$ cat src/rtl/kbd_pkg.sv
// Shared definitions for the PS/2 keyboard scan controller.
//   - Bus word addresses for the DATA / STATUS / CTRL registers
//   - Scan-code prefix bytes (E0 = extended, F0 = break)
//   - Parser state encoding
//   - Event word layout: [9] brk, [8] ext, [7:0] code
package kbd_pkg;

    localparam logic [1:0] KBD_DATA   = 2'd0;
    localparam logic [1:0] KBD_STATUS = 2'd1;
    localparam logic [1:0] KBD_CTRL   = 2'd2;

    localparam logic [7:0] PFX_EXT = 8'hE0;
    localparam logic [7:0] PFX_BRK = 8'hF0;

    typedef enum logic [1:0] {
        P_IDLE   = 2'd0,
        P_EXT    = 2'd1,
        P_BRK    = 2'd2,
        P_EXTBRK = 2'd3
    } parse_state_t;

    localparam int EV_W   = 10;
    localparam int EV_BRK = 9;
    localparam int EV_EXT = 8;

    // Register bit positions
    localparam int ST_OVF_BIT     = 3;
    localparam int CTRL_IE_BIT    = 0;
    localparam int CTRL_FLUSH_BIT = 1;

    function automatic logic [EV_W-1:0] make_event(input logic brk, input logic ext,
                                                   input logic [7:0] code);
        logic [EV_W-1:0] ev;
        ev         = '0;
        ev[EV_BRK] = brk;
        ev[EV_EXT] = ext;
        ev[7:0]    = code;
        return ev;
    endfunction

endpackage

$ cat src/rtl/kbd_sync_fifo.sv
// Single-clock FIFO holding decoded keyboard events.
// Ports:
//   clk, rst_n       clock, asynchronous active-low reset
//   push, push_data  write request / data (ignored when full unless a pop is also taken)
//   pop              read request (ignored when empty); pop_data shows the head entry
//   flush            empties the FIFO; takes priority over push and pop
//   full, empty      status flags
//   count            occupancy 0..DEPTH
module kbd_sync_fifo #(
    parameter int DEPTH = 16,
    parameter int WIDTH = 10
) (
    input  logic                     clk,
    input  logic                     rst_n,
    input  logic                     push,
    input  logic [WIDTH-1:0]         push_data,
    input  logic                     pop,
    input  logic                     flush,
    output logic [WIDTH-1:0]         pop_data,
    output logic                     full,
    output logic                     empty,
    output logic [$clog2(DEPTH):0]   count
);

    localparam int AW = $clog2(DEPTH);
    localparam int CW = AW + 1;

    logic [WIDTH-1:0] mem [DEPTH];
    logic [AW-1:0]    wr_ptr;
    logic [AW-1:0]    rd_ptr;
    logic             do_push;
    logic             do_pop;

    assign empty    = (count == '0);
    assign full     = (count == CW'(DEPTH));
    assign do_pop   = pop && !empty;
    // A pop in the same cycle frees the slot, so a push into a full FIFO is still taken.
    assign do_push  = push && (!full || do_pop);
    assign pop_data = mem[rd_ptr];

    always_ff @(posedge clk or negedge rst_n) begin
        if (!rst_n) begin
            wr_ptr <= '0;
            rd_ptr <= '0;
            count  <= '0;
        end else if (flush) begin
            wr_ptr <= '0;
            rd_ptr <= '0;
            count  <= '0;
        end else begin
            if (do_push) wr_ptr <= wr_ptr + AW'(1);
            if (do_pop)  rd_ptr <= rd_ptr + AW'(1);
            case ({do_push, do_pop})
                2'b10:   count <= count + CW'(1);
                2'b01:   count <= count - CW'(1);
                default: count <= count;
            endcase
        end
    end

    // Storage needs no reset: contents are only visible through valid pointers.
    always_ff @(posedge clk) begin
        if (do_push && !flush) mem[wr_ptr] <= push_data;
    end

endmodule

$ cat src/rtl/kbd_scan_ctrl.sv
// Bus-side PS/2 keyboard controller.
// Raw scan bytes arrive with an asynchronous ready_pulse strobe, are synchronised,
// decoded (E0 extended / F0 break prefixes) into 10-bit event words and queued.
// The CPU reads events and status over an STB/ACK slave bus.
// Ports:
//   clk, reset          clock, asynchronous active-low reset
//   ready_pulse         byte strobe from the PS/2 receiver (asynchronous)
//   Keyboard_Data       raw scan byte, stable while ready_pulse is high
//   STB, WE, ADR, DAT_I bus request: strobe, write enable, word address, write data
//   DAT_O, ACK          registered read data and single-cycle acknowledge
//   irq                 level interrupt: CTRL.ie & FIFO not empty
//   parser_state        current prefix-parser state (debug observation)
// Bus handshake: a request is taken when STB=1, ACK=0 and the previous request has
// been released (STB seen low). ACK rises for exactly one cycle on the following edge,
// with DAT_O loaded on that same edge; each request has exactly one side effect.
module kbd_scan_ctrl
    import kbd_pkg::*;
#(
    parameter int DEPTH      = 16,
    parameter bit KEEP_BREAK = 1'b1
) (
    input  logic        clk,
    input  logic        reset,
    input  logic        ready_pulse,
    input  logic [7:0]  Keyboard_Data,
    input  logic        STB,
    input  logic        WE,
    input  logic [1:0]  ADR,
    input  logic [31:0] DAT_I,
    output logic [31:0] DAT_O,
    output logic        ACK,
    output logic        irq,
    output logic [1:0]  parser_state
);

    localparam int CW = $clog2(DEPTH) + 1;

    // ---------------- strobe synchroniser + rising-edge detect ----------------
    logic [2:0] sync_q;
    logic       byte_stb;

    always_ff @(posedge clk or negedge reset) begin
        if (!reset) sync_q <= '0;
        else        sync_q <= {sync_q[1:0], ready_pulse};
    end

    assign byte_stb = sync_q[1] & ~sync_q[2];

    // ---------------- prefix parser ----------------
    parse_state_t    state;
    logic            ev_valid;
    logic [EV_W-1:0] ev_word;
    logic            is_e0, is_f0, cur_brk, cur_ext;
    logic            flush;

    assign is_e0   = (Keyboard_Data == PFX_EXT);
    assign is_f0   = (Keyboard_Data == PFX_BRK);
    assign cur_brk = (state == P_BRK) || (state == P_EXTBRK);
    assign cur_ext = (state == P_EXT) || (state == P_EXTBRK);

    // Prefixes accumulate: E0 adds the extended flag, F0 adds the break flag;
    // any other byte emits the accumulated flags with the code and returns to IDLE.
    always_ff @(posedge clk or negedge reset) begin
        if (!reset) begin
            state    <= P_IDLE;
            ev_valid <= 1'b0;
            ev_word  <= '0;
        end else begin
            ev_valid <= 1'b0;
            if (flush) begin
                state <= P_IDLE;
            end else if (byte_stb) begin
                if (is_e0) begin
                    state <= cur_brk ? P_EXTBRK : P_EXT;
                end else if (is_f0) begin
                    state <= cur_ext ? P_EXTBRK : P_BRK;
                end else begin
                    state    <= P_IDLE;
                    ev_word  <= make_event(cur_brk, cur_ext, Keyboard_Data);
                    ev_valid <= KEEP_BREAK || !cur_brk;
                end
            end
        end
    end

    assign parser_state = state;

    // ---------------- event FIFO ----------------
    logic [EV_W-1:0] fifo_head;
    logic            full, empty, pop;
    logic [CW-1:0]   count;

    kbd_sync_fifo #(
        .DEPTH (DEPTH),
        .WIDTH (EV_W)
    ) u_fifo (
        .clk       (clk),
        .rst_n     (reset),
        .push      (ev_valid),
        .push_data (ev_word),
        .pop       (pop),
        .flush     (flush),
        .pop_data  (fifo_head),
        .full      (full),
        .empty     (empty),
        .count     (count)
    );

    // ---------------- bus slave ----------------
    logic        done, access, rd_en, wr_en;
    logic        ie, overflow;
    logic [31:0] rd_data;

    // done blocks a second request until the master drops STB.
    assign access = STB && !ACK && !done;
    assign rd_en  = access && !WE;
    assign wr_en  = access && WE;
    assign pop    = rd_en && (ADR == KBD_DATA) && !empty;
    assign flush  = wr_en && (ADR == KBD_CTRL) && DAT_I[CTRL_FLUSH_BIT];

    always_comb begin
        rd_data = '0;
        case (ADR)
            KBD_DATA:   if (!empty) rd_data = {1'b1, 21'b0, fifo_head};
            KBD_STATUS: rd_data = {16'b0, 8'(count), 4'b0, overflow, 1'b0, full, empty};
            KBD_CTRL:   rd_data = {31'b0, ie};
            default:    rd_data = '0;
        endcase
    end

    always_ff @(posedge clk or negedge reset) begin
        if (!reset) begin
            ACK      <= 1'b0;
            done     <= 1'b0;
            DAT_O    <= '0;
            ie       <= 1'b0;
            overflow <= 1'b0;
        end else begin
            ACK <= access;
            if (access)    done <= 1'b1;
            else if (!STB) done <= 1'b0;

            if (rd_en)      DAT_O <= rd_data;
            else if (wr_en) DAT_O <= '0;

            if (wr_en && (ADR == KBD_CTRL)) ie <= DAT_I[CTRL_IE_BIT];

            // Drop only when no slot frees up this cycle; a flush discards the event instead.
            if (ev_valid && full && !pop && !flush)
                overflow <= 1'b1;
            else if (wr_en && (ADR == KBD_STATUS) && DAT_I[ST_OVF_BIT])
                overflow <= 1'b0;
        end
    end

    assign irq = ie & ~empty;

    logic unused_dat_i;
    assign unused_dat_i = ^{DAT_I[31:4], DAT_I[2]};

endmodule

$ cat config.mk
export PLATFORM = asap7
export DESIGN_NAME = kbd_scan_ctrl
export DESIGN_NICKNAME = d
export VERILOG_FILES = /design/src/rtl/kbd_pkg.sv /design/src/rtl/kbd_sync_fifo.sv /design/src/rtl/kbd_scan_ctrl.sv
export SDC_FILE = /design/constraint.sdc
export NUM_CORES = 1
export LEC_CHECK = 0
export ABC_CLOCK_PERIOD_IN_PS = 960
export BUFFER_PORTS_ARGS = -buffer_cell BUFx2_ASAP7_75t_R
export CAP_MARGIN = 0
export CELL_PAD_IN_SITES_DETAIL_PLACEMENT = 0
export CELL_PAD_IN_SITES_GLOBAL_PLACEMENT = 2
export CORE_MARGIN = 1.2
export CORE_UTILIZATION = 44
export CORNER = WC
export CTS_CLUSTER_DIAMETER = 5
export CTS_CLUSTER_SIZE = 10
export DETAILED_ROUTE_END_ITERATION = 12
export GPL_TIMING_DRIVEN = 1
export PLACE_DENSITY = 0.95
export SYNTH_ARGS = -nofsm -noshare
export SYNTH_HDL_FRONTEND = slang
export SYNTH_SLANG_ARGS = --single-unit
$ cat constraint.sdc
# times in ps, capacitances in fF
create_clock -name clk -period 960 [get_ports clk]
set_input_delay 96 -clock clk [delete_from_list [all_inputs] [get_ports clk]]
set_output_delay 96 -clock clk [all_outputs]
set_load 2 [all_outputs]
Word-level counts from Yosys, hierarchy flattened --
Memory sizes are Yosys's and may differ from the RTL's. Index checks and enable logic that the tools add are counted.
Word-level totals: input port bits 47, bits in writable memories 160, register bits after elaboration 65, memories 1, logic and storage cells 96, output and inout bits 36
Memories:
- u_fifo.mem | depth 16, width 10, read ports 1, clocked after memory_dff 0, write ports 1, line kbd_sync_fifo.sv:28 | logic [WIDTH-1:0] mem [DEPTH];
Cells by class: bitwise gates (word level) 7, muxes and demuxes 26, reduce and logical (&&, ||, !) cells 35, add/subtract/negate cells 4, equal/unequal tests 11
Operators by type and width (count):
- $mux 32 | 3
- $pmux 32 s3 | 1
- $eq 8x8->1 const B | 2
- $logic_and 1x1->1 | 16
- $mux 4 | 4
- $mux 1 | 11
- $mux 2 | 5
- $pmux 5 s2 | 1
- $reduce_bool 2->1 | 5
- $add 4x1->4 const B | 2
- $eq 2x2->1 const B | 4
- $logic_not 1->1 | 7
- $eq 2x1->1 const B | 3
- $add 5x1->5 const B | 1
- $eq 5x5->1 const B | 1
- $logic_not 5->1 | 1
- $mux 5 | 1
- $not 1->1 | 5
- $sub 5x1->5 const B | 1
- $reduce_and 4->1 | 1
- $logic_or 1x1->1 | 3
- $reduce_bool 3->1 | 1
- $and 1x1->1 | 2
- $logic_not 2->1 | 1
- $ne 2x1->1 const B | 1

Longest topological paths before layout --
Gate-level depths: netlist of the first run.
depth after elaboration 12, mapped depth 10, depth with buffers taken out 8

By module --
A second synthesis of the first run with hierarchy kept.
Second synthesis, totals: cell total of the unflattened synthesis 1140, area, all modules 146.310 um2
By module, submodules not included:
- kbd_sync_fifo | area each 122.195 um2, cells each 971, times used 1
- kbd_scan_ctrl | area each 24.115 um2, cells each 169, times used 1

Worst setup path after synthesis of the first run --
Ideal clock, no wire load.
path type reg2reg, start register u_fifo.count[2], end register u_fifo.count[3], stages on the path, launching flop included 10, path slack 408.0 ps, required time 925.5 ps, path buffers 1, library setup time 34.5 ps, period minus slack after synthesis 552.0 ps, data arrival time 517.4 ps, path through DFFASRHQNx1 AND5x1 OR4x1 BUFx2 FAx1 FAx1 INVx1 OR2x2 AND4x1 AO21x1
Between the ends: longest elaborated chain between the ends 9
Ends and longest elaborated chain:
- from (decl) | line kbd_sync_fifo.sv:22 | output logic [$clog2(DEPTH):0] count
- from (signal assigned) | line kbd_sync_fifo.sv:54 | 2'b10: count <= count + CW'(1);
- from (signal assigned) | line kbd_sync_fifo.sv:55 | 2'b01: count <= count - CW'(1);
- from (signal assigned) | line kbd_sync_fifo.sv:56 | default: count <= count;
- $logic_not 5->1 | line kbd_sync_fifo.sv:34 | assign empty = (count == '0);
- $logic_not 1->1 | line kbd_sync_fifo.sv:36, kbd_scan_ctrl.sv:118
- $logic_and 1x1->1 | line kbd_scan_ctrl.sv:118 | assign pop = rd_en && (ADR == KBD_DATA) && !empty;
- $logic_and 1x1->1 | line kbd_sync_fifo.sv:36 | assign do_pop = pop && !empty;
- $logic_or 1x1->1 | line kbd_sync_fifo.sv:38 | assign do_push = push && (!full || do_pop);
- $logic_and 1x1->1 | line kbd_sync_fifo.sv:38
- $eq 2x1->1 / $eq 2x2->1 (equally long branches) | line kbd_sync_fifo.sv:53 | case ({do_push, do_pop})
- $pmux 5 s2 | line kbd_sync_fifo.sv:53
- $mux 5 | line kbd_sync_fifo.sv:46 | end else if (flush) begin
Parallel ways exist; a longest one is shown, timed or not. A chain may end at the register's enable or synchronous reset.

Final worst setup path of the first run --
start register ACK, end memory u_fifo.mem[5][3]
Between the ends: longest elaborated chain between the ends 12
Ends and longest elaborated chain:
- from (decl) | line kbd_scan_ctrl.sv:31 | output logic ACK,
- from (signal assigned) | line kbd_scan_ctrl.sv:139 | ACK <= access;
- $logic_not 1->1 (*) | line kbd_scan_ctrl.sv:115 | assign access = STB && !ACK && !done;
- $logic_and 1x1->1 (*) (2 in series) | line kbd_scan_ctrl.sv:115
- $logic_and 1x1->1 | line kbd_scan_ctrl.sv:116 | assign rd_en = access && !WE;
- $logic_and 1x1->1 (2 in series) | line kbd_scan_ctrl.sv:118
- $logic_and 1x1->1 | line kbd_sync_fifo.sv:36
- $logic_or 1x1->1 | line kbd_sync_fifo.sv:38
- $logic_and 1x1->1 | line kbd_sync_fifo.sv:38
- $logic_and 1x1->1 (*) | line kbd_sync_fifo.sv:63 | if (do_push && !flush) mem[wr_ptr] <= push_data;
- $mux 1 (*) | line kbd_sync_fifo.sv:63
- $mux 1 (not written as such) (*) | line kbd_sync_fifo.sv:63
- to (decl) | line kbd_sync_fifo.sv:28
Every way passes the cells marked *; elsewhere a longest branch is shown, timed or not.

==> results of run 1 <==
==> final timing paths <==
check                                    start                           end  slack [ps]  depth (start not counted)
hold / removal                Keyboard_Data[7]        ev_word[7]$_DFFE_PN0P_          11                          3
setup reg to reg                 ACK$_DFF_PN0_    u_fifo.mem[5][3]$_DFFE_PP_         256                          6
min in group asynchronous                reset  u_fifo.wr_ptr[2]$_DFFE_PN0P_          18                          4
hold reg to reg            sync_q[0]$_DFF_PN0_           sync_q[1]$_DFF_PN0_          70                          1
setup / recovery                 ACK$_DFF_PN0_    u_fifo.mem[5][3]$_DFFE_PP_         256                          6
max in group asynchronous                reset          DAT_O[3]$_DFFE_PN0P_         801                          5
==> flip-flops by register name (all words and copies together) (netlist names) <==
name	cells
u_fifo.mem	160
u_fifo.count	5
sync_q	3
ev_valid	1
ev_word	10
parser_state	2
ACK	1
u_fifo.wr_ptr	4
ie	1
u_fifo.rd_ptr	4
DAT_O	14
overflow	1
done	1
==> cell families (layout without fill, tap and decap cells) <==
| kind of cell | after synthesis | count (layout) |
|---|---|---|
| compound gates | 322 | 322 |
| xor+xnor | 3 | 3 |
| fa+ha+maj | 2 | 2 |
| buf+inv | 229 | 243 |
| flops | 207 | 207 |
| other cells | 2 | 65 |
| simple gates | 345 | 345 |
==> worst register-to-register path, stage by stage, from the launching register on <==
cell	delay [ps]
DFFASRHQNx1	105
NAND3x1	103
OA211x2	116
OR5x1	99
BUFx3	113
NOR2x2	109
AOI21x1	30
==> report_power, final <==
group / internal, uW / switching (uW) / total, uW
clock: 117 / 78.3 / 195
sequential: 333 / 52.4 / 386
combinational: 183 / 196 / 379
==> cells in the mapped netlist (all sizes together) (10+ instances only) <==
master,n
DFFASRHQN,47
NAND2,117
AOI21,160
BUF,115
OA21,58
OR5,11
OA211,68
NOR2,24
OR3,10
OR4,24
DFFHQN,160
INV,114
AND2,133
==> area by class of cell <==
class                   instances  area [um^2]
inverters                     114        5.030
clock inverters                 8       0.6415
flip-flops and latches        207        64.47
well taps                     134        3.907
multi-input cells             672        70.86
repair buffers                 75        5.526
tie cells                      65        2.843
clock buffers                  46        7.363
fillers                      1660        171.5
==> per-stage QoR <==
stage / setup slack [ps] / hold slack [ps] / cell area, um^2 / power [uW] / cells
after floorplan: 408.0 / 67.23 / 152.0 / 724.5 / 1173
after global placement: 270.7 / 70.73 / 151.2 / 765.5 / 1247
after detailed placement: 263.0 / 70.53 / 151.2 / 769.4 / 1247
after CTS: 268.3 / 5.382 / 160.6 / 961.1 / 1320
after global routing: 234.8 / 2.651 / 160.6 / 992.7 / 1321
final: 255.5 / 11.43 / 160.6 / 960.5 / 1321
==> what timing repair did <==
item	4_1_cts	5_1_grt
hold endpoints to repair	33	1
resized for setup	0	0
hold buffers	19	1
==> routing by layer <==
layer	wire length, um	global-route usage (%)	up-vias
M2	1255	21.78	5680
M1	-	-	3738
M4	329	1.967	82
M3	1570	17.96	581
M6	0	0	0
M5	87	1.897	0
M7	0	0	-
==> flow_summary.toml, run 1 <==
[status]
status = "finished, final reports clean"

[global_route]
grtUsageTotal_pct = 8.969
grt_pass1_vias = 8939
grt_max_degree = 52
grt_remaining_overflow = 0
grt_first_pass_wirelength_um = 4923

[timing]
setup_viol = 0
skew_ps = 14.00
tns_ps = 0
max_freq_mhz = 1419
final_hold_viol_count = 0
layout_min_cycle_time_ps = 704.5
worstMarginPinSlew_ps = 287.8
maxSlewViolCount = 0
period_share_pct = 73.38
slew_headroom_pct = 10.06
rsz0062_at_grt = "no"

[detailed_routing]
drc = 0
routed_wirelength_um = 3242
vias_per_cell = 7.631
drtPass1Iterations = 4
routed-via-count = 10080
wire_per_inst_um = 2.454
ant_nets = 0
drtIter0Drc = 245

[pwr]
cellLeakagePower_uw = 1.735
power.density_nw_per_um2 = 5979
peakVddDrop_mv = 1.584

[worst_setup_path]
arrival_ps = 821
critPathMaxFanout = 37
end_kind = "flip-flop"
start_kind = "flip-flop"
crit_required_ps = 1077
cp_top_family = "simple AND/OR/NAND/NOR gates"
critPathKind = "reg2reg"
crit_path_cell_trace = "NAND3x1 -> OA211x2 -> OR5x1 -> BUFx3 -> NOR2x2 -> AOI21x1"
crit_path_top_delay_cell = "OA211x2"
critPathMaxStageDelay_ps = 114
crit_buf_inv = 1

[synth]
yosysTopAreaCell = "DFFHQNx1"
synth_async_sr_flop_share_pct = 22.71
synth_cells = 1110
seq_area_frac_synth_pct = 43.20
synth_comb_area_leader = "compound AO/OA/AOI/OAI gates"
ys.flop_type = "DFFHQNx1"
ys_ff_latch = 207
yosys_warnings = 1
synth.distinct_cells = 36
syn_area_per_cell_um2 = 0.1344
synth_compound_area_share_pct = 25.39
synthAdderAreaFrac_pct = 0.2736
yosysTopAreaCellShare_pct = 31.27
syn-cell-area_um2 = 149.2
netlist_top_cells_area = "DFFHQNx1, AOI21x1, DFFASRHQNx1"
synthSimpleGateAreaFrac_pct = 21.49
synth_xor_xnor_area_share_pct = 0.3224

[cells_and_area]
layout-drive-gt1-share_pct = 35.89
antennaDiodeCount = 0
synthToLayoutAreaGrowth_pct = 7.650
final_cell_mix = "AOI21x1, DFFHQNx1, AND2x2"
nNetsFinal = 1214
fin_util_pct = 48.37

[place]
dp.final_hpwl_um = 2201
port_buffers = 35
gp_congestion = 0.5742

[floorplanning]
core-area_um2 = 332.1
die_area_um2 = 433.3
rows = 67
die_y_um = 20.82
die_w_um = 20.82
ios = 83
start_util_pct = 44.93

[clock_network]
htree_levels = 1
cts_buffer_depth = 3
clk_latency_ps = 151
cts_inserted_buffers = 30
numClockSinks = 207
clk_pin_slew_ps = 22
postCtsSetupBuffers = 0
cts_tree = "built"
root_buffer = "BUFx4"

[run]
maxCapViolations = 0

[hold_path]
hp-class = "in2reg"
(Power assumes the default switching activity.)
==> run 2, diff against run 1 <==
- ABC_AREA: unset -> 1
- ABC_CLOCK_PERIOD_IN_PS: 960 -> 630
- CORE_UTILIZATION: 44 -> 37
- PLACE_DENSITY: 0.95 -> 0.88
- clock period: 960 -> 630 ps (I/O delays scaled with it)
==> flow_summary.toml, run 2 <==
[floorplanning]
die_y_um = 23.02
die_w_um = 23.02
die_area_um2 = 530.0
ios = 83
core-area_um2 = 416.6
start_util_pct = 37.77
rows = 75

[detailed_routing]
wire_per_inst_um = 2.334
dr_wl_m3_um = 1703
vias_per_cell = 7.273
top_layer_used = "M5"
routed-via-count = 10760
drc = 0
wl_m4_um = 279
ant_nets = 0
drtPass1Iterations = 4
drtIter0Drc = 234
routed_wirelength_um = 3455
wl_m2_um = 1376

[timing]
max_freq_mhz = 1751
rsz0062_at_grt = "no"
skew_ps = 11.98
tns_ps = 0
setup_viol = 0
layout_min_cycle_time_ps = 571.1
final_hold_viol_count = 0
maxSlewViolCount = 0
period_share_pct = 90.65
slew_headroom_pct = 17.21
worstMarginPinSlew_ps = 264.9

[status]
status = "finished, final reports clean"

[cells_and_area]
nNetsFinal = 1351
layout-drive-gt1-share_pct = 19.85
antennaDiodeCount = 0
synthToLayoutAreaGrowth_pct = 10.94
largest_reg_flops = 160
final_cell_mix = "OAI21x1, INVx1, DFFHQNx1"
layout_commonest_cell = "OAI21x1"
stdcell_count = 1480
reg_top3 = "u_fifo.mem: 160 flops, DAT_O: 14 flops, ev_word: 10 flops"
regMostFlops = "u_fifo.mem"

[synth]
syn_area_per_cell_um2 = 0.1310
seq_area_frac_synth_pct = 40.97
yosys_warnings = 1
synth.distinct_cells = 36
yosysTopAreaCell = "DFFHQNx1"
ys.flop_type = "DFFHQNx1"
synth_cells = 1201
syn-cell-area_um2 = 157.4
ys_ff_latch = 207
yosysTopAreaCellShare_pct = 29.65
synth_async_sr_flop_share_pct = 22.71
yosys.cell_count.top_type = "OAI21x1"
netlist_top_cells_area = "DFFHQNx1, OAI21x1, DFFASRHQNx1"
synth_common_cells = "OAI21x1, INVx1, DFFHQNx1, BUFx2, AO21x1"

[clock_network]
htree_levels = 2
root_buffer = "BUFx4"
postCtsSetupBuffers = 0
numClockSinks = 207
cts_buffer_depth = 3
cts_resized = 0
clk_latency_ps = 137
cts_tree = "built"
clk_pin_slew_ps = 20
cts_inserted_buffers = 36

[pwr]
peakVddDrop_mv = 2.675
cellLeakagePower_uw = 1.924
power.density_nw_per_um2 = 8774
power_uw = 1532

[global_route]
grt_remaining_overflow = 0
grt_pass1_vias = 9667
grtUsageTotal_pct = 7.787
grt_first_pass_wirelength_um = 5283
grt_max_degree = 37

[place]
gp_congestion = 0.5554
dp.final_hpwl_um = 2403
port_buffers = 35
dp.cells = 1386

[hold_path]
hp-class = "in2async"

[run]
maxCapViolations = 0

[worst_setup_path]
crit_path_top_delay_cell = "BUFx2"
start_kind = "flip-flop"
crit_path_cell_trace = "NAND2x1 -> NOR2x1 -> INVx3 -> NOR3x1 -> AOI21x1 -> NAND3x2 -> BUFx2 -> OAI21x1 -> OAI21x1"
critPathMaxStageDelay_ps = 101
crit_required_ps = 735
cp_common_cell = "OAI21x1"
cp_top_family = "simple AND/OR/NAND/NOR gates"
critPathMaxFanout = 14
crit_buf_inv = 2
critPathKind = "reg2reg"
arrival_ps = 676
end_kind = "flip-flop"
-- run 2: report_power, final --
group	total (uW)	leakage (uW)	switching, uW	internal, uW
Combinational	642	1.20	408	232
Sequential	532	0.537	51.8	480
Clock	358	0.189	132	226
Total	1530	1.92	592	938
-- run 2: repair_timing --
action,CTS,global route
hold buffers,27,1
setup endpoints to repair,0,0
hold endpoints to repair,51,1
-- run 2: logic make-up (layout without fill, tap and decap cells) --
family | count (synthesis) | count (layout) | synth area share (%)
compound gates | 539 | 539 | 39.83
xor+xnor | 3 | 3 | 0.3058
fa+ha+maj | 2 | 2 | 0.2594
buf+inv | 336 | 402 | 11.83
flops | 207 | 207 | 40.97
other cells | 2 | 65 | 0.05559
simple gates | 112 | 112 | 6.745
-- run 2: per-stage QoR --
stage	hold WS, ps	util, %	instance area (um^2)	worst slack [ps]
floorplan	34.75	-	160.1	44.32
global placement	68.06	38.98	162.4	69.25
detailed placement	69.99	38.98	162.4	61.31
CTS	0.4097	41.89	174.5	61.74
global route	0.07108	41.90	174.6	36.25
finish	0.5823	41.90	174.6	58.89
-- run 2: worst paths after layout --
path	from	endpoint	slack, ps	depth (start not counted)
setup reg to reg	ACK$_DFF_PN0_	u_fifo.mem[15][2]$_DFFE_PP_	59	9
hold / removal	reset	DAT_O[0]$_DFFE_PN0P_	0.6	2
max in group asynchronous	reset	DAT_O[2]$_DFFE_PN0P_	483	3
min in group clk	WE	overflow$_DFFE_PN0P_	7	4
setup / recovery	ACK$_DFF_PN0_	u_fifo.mem[15][2]$_DFFE_PP_	59	9
hold reg to reg	sync_q[0]$_DFF_PN0_	sync_q[1]$_DFF_PN0_	69	1
-- run 2: worst reg2reg max path, stage delays in order, from the launching register on --
cell and delay (ps):
DFFASRHQNx1 92, NAND2x1 22, NOR2x1 57, INVx3 26, NOR3x1 40, AOI21x1 56
NAND3x2 87, BUFx2 103, OAI21x1 40, OAI21x1 16
-- run 2: layout make-up --
cell class,instances,area (um^2)
fill,2018,242.0
multi-input combinational,656,74.18
sequential,207,64.47
inverter,212,9.331
timing repair buffer,124,9.229
clock buffer,54,9.142
tap,150,4.374
tie,65,2.843
clock inverter,12,1.006
-- run 2: per-layer routing --
| layer | vias to the layer above | global-route usage [%] |
|---|---|---|
| M3 | 523 | 15.81 |
| M6 | 0 | 0 |
| M4 | 82 | 1.298 |
| M1 | 4082 | - |
| M5 | 0 | 1.682 |
| M7 | - | 0 |
| M2 | 6077 | 19.02 |
==> run 3, diff against run 2 <==
- ABC_AREA: 1 -> unset
==> flow_summary.toml, run 3 (synthesized netlist as in run 1, its figures left out) <==
[timing]
setup_viol = 0
rsz0062_at_grt = "no"
final_hold_viol_count = 0
maxSlewViolCount = 0
worstMarginPinSlew_ps = 231.0
tns_ps = 0
period_share_pct = 94.82
slew_headroom_pct = 27.82
skew_ps = 12.23
max_freq_mhz = 1674
layout_min_cycle_time_ps = 597.4

[clock_network]
cts_inserted_buffers = 30
root_buffer = "BUFx4"
numClockSinks = 207
clk_pin_slew_ps = 24
clk_latency_ps = 147
cts_tree = "built"
htree_levels = 1
cts_buffer_depth = 3

[pwr]
power.density_nw_per_um2 = 8887
p_comb_share_pct = 40.0
power.switching_uw = 489.9
peakVddDrop_mv = 2.933
clkPwrFrac_pct = 19.7
swShare_pct = 33.79
sequentialPowerShare_pct = 40.4
intPower_uw = 958.2
cellLeakagePower_uw = 1.765

[global_route]
grt_first_pass_wirelength_um = 4937
grtUsageTotal_pct = 7.712
grt_pass1_vias = 8896
grt_max_degree = 51
grt_remaining_overflow = 0

[cells_and_area]
layout-drive-gt1-share_pct = 37.55
largest_reg_flops = 160
antennaDiodeCount = 0
fin_area_um2 = 163.1
synthToLayoutAreaGrowth_pct = 9.321
final_cell_mix = "AOI21x1, DFFHQNx1, AND2x2"
reg_top3 = "u_fifo.mem: 160 flops, DAT_O: 14 flops, ev_word: 10 flops"
n_fill_cell = 1911
regMostFlops = "u_fifo.mem"
nNetsFinal = 1245

[status]
status = "finished, final reports clean"

[detailed_routing]
drc = 0
vias_per_cell = 7.290
wire_per_inst_um = 2.417
routed-via-count = 9936
routed_wirelength_um = 3295
drtPass1Iterations = 4
ant_nets = 0
drtIter0Drc = 175

[run]
maxCapViolations = 0

[worst_setup_path]
crit_required_ps = 757
critPathKind = "reg2reg"
start_kind = "flip-flop"
reg2reg_slack_ps = 33
crit_path_top_delay_cell = "OR5x1"
critPathMaxStageDelay_ps = 125
arrival_ps = 725
critPathMaxFanout = 13
crit_path_cell_trace = "NAND3x2 -> INVx1 -> AND5x1 -> BUFx3 -> OR5x1 -> NOR2x2 -> AOI21x1"
end_kind = "flip-flop"

[place]
dp.final_hpwl_um = 2220
port_buffers = 35
gp_congestion = 0.5432
dpl-instance-area_um2 = 152.7

[floorplanning]
die_y_um = 22.48
die_area_um2 = 505.4
rows = 73
core-area_um2 = 394.9
die_w_um = 22.48
ios = 83
start_util_pct = 37.79

[hold_path]
hp-class = "in2reg"
-- run 3: cell types whose count changed in the layout (fill, tap and decap cells not counted), sizes merged, moves of 19 or more --
cell   delta
AND2    +124
OA21     +22
BUF      -29
AOI21   +139
OA211    +67
NAND2    +87
AO22     -19
OR4      +22
OAI21   -352
INV     -100
AO21     -59
-- run 3: timing repair --
action / in CTS / in global routing
hold buffers: 32 / 5
resized for setup: 0 / 1
setup buffers: 0 / 0
hold endpoints to repair: 45 / 5
endpoints found under the setup margin: 0 / 25
-- run 3: through the flow --
stage                     std cells  utilization, %  total power (uW)  hold slack (ps)  setup WS [ps]
after detailed placement       1273           38.67              1170            68.39          33.19
after floorplan                1173               -              1103            34.75          78.03
after global routing           1363           41.31              1502           0.8886          15.12
final                          1363           41.31              1450            10.44          32.63
after global placement         1273           38.67              1166            68.51          41.60
after CTS                      1358           41.19              1452          0.01328          18.75
-- run 3: path summary, 6_finish.rpt --
path | startpoint | endpoint | cells past startpoint
worst min-delay path | Keyboard_Data[0] | ev_word[0]$_DFFE_PN0P_ | 4
min in group asynchronous | reset | DAT_O[0]$_DFFE_PN0P_ | 5
worst min register to register | sync_q[0]$_DFF_PN0_ | sync_q[1]$_DFF_PN0_ | 1
max in group asynchronous | reset | ev_word[9]$_DFFE_PN0P_ | 5
worst max-delay path | ACK$_DFF_PN0_ | u_fifo.mem[6][8]$_DFFE_PP_ | 7
worst max register to register | ACK$_DFF_PN0_ | u_fifo.mem[6][8]$_DFFE_PP_ | 7
-- run 3: power groups by stage --
stage / clock network (uW) / registers (uW) / logic [uW]
2_1_floorplan: 0 / 579 / 525
3_3_place_gp: 0 / 595 / 570
3_5_place_dp: 0 / 596 / 574
4_1_cts: 288 / 586 / 579
5_1_grt: 299 / 594 / 609
6_report: 285 / 586 / 579
-- run 3: per-layer routing --
layer  up-vias  wire, um  global-route usage, %
M1        3798         -                      -
M2        5628      1310                  18.36
M3         433      1606                  15.59
M4          77       278                  1.795
M5           0        99                  1.686
M6           0         0                      0
M7           -         0                      0
-- run 3: worst max-delay path: cells and delay by family (launching register included) --
kind                   cells  cell delay [ps]
AND/OR/NAND/NOR            4              333
flip-flops                 1              115
buffers and inverters      2               92
AO/OA/AOI/OAI              1               27
-- run 3: area by class of cell --
type	instances	area [um^2]	area share, %
multi-input combinational	672	70.99	43.52
sequential	207	64.47	39.52
timing repair buffer	106	7.932	4.862
clock buffer	43	6.838	4.192
inverter	114	5.030	3.083
tap	146	4.257	2.610
tie	65	2.843	1.743
clock inverter	10	0.7727	0.4737
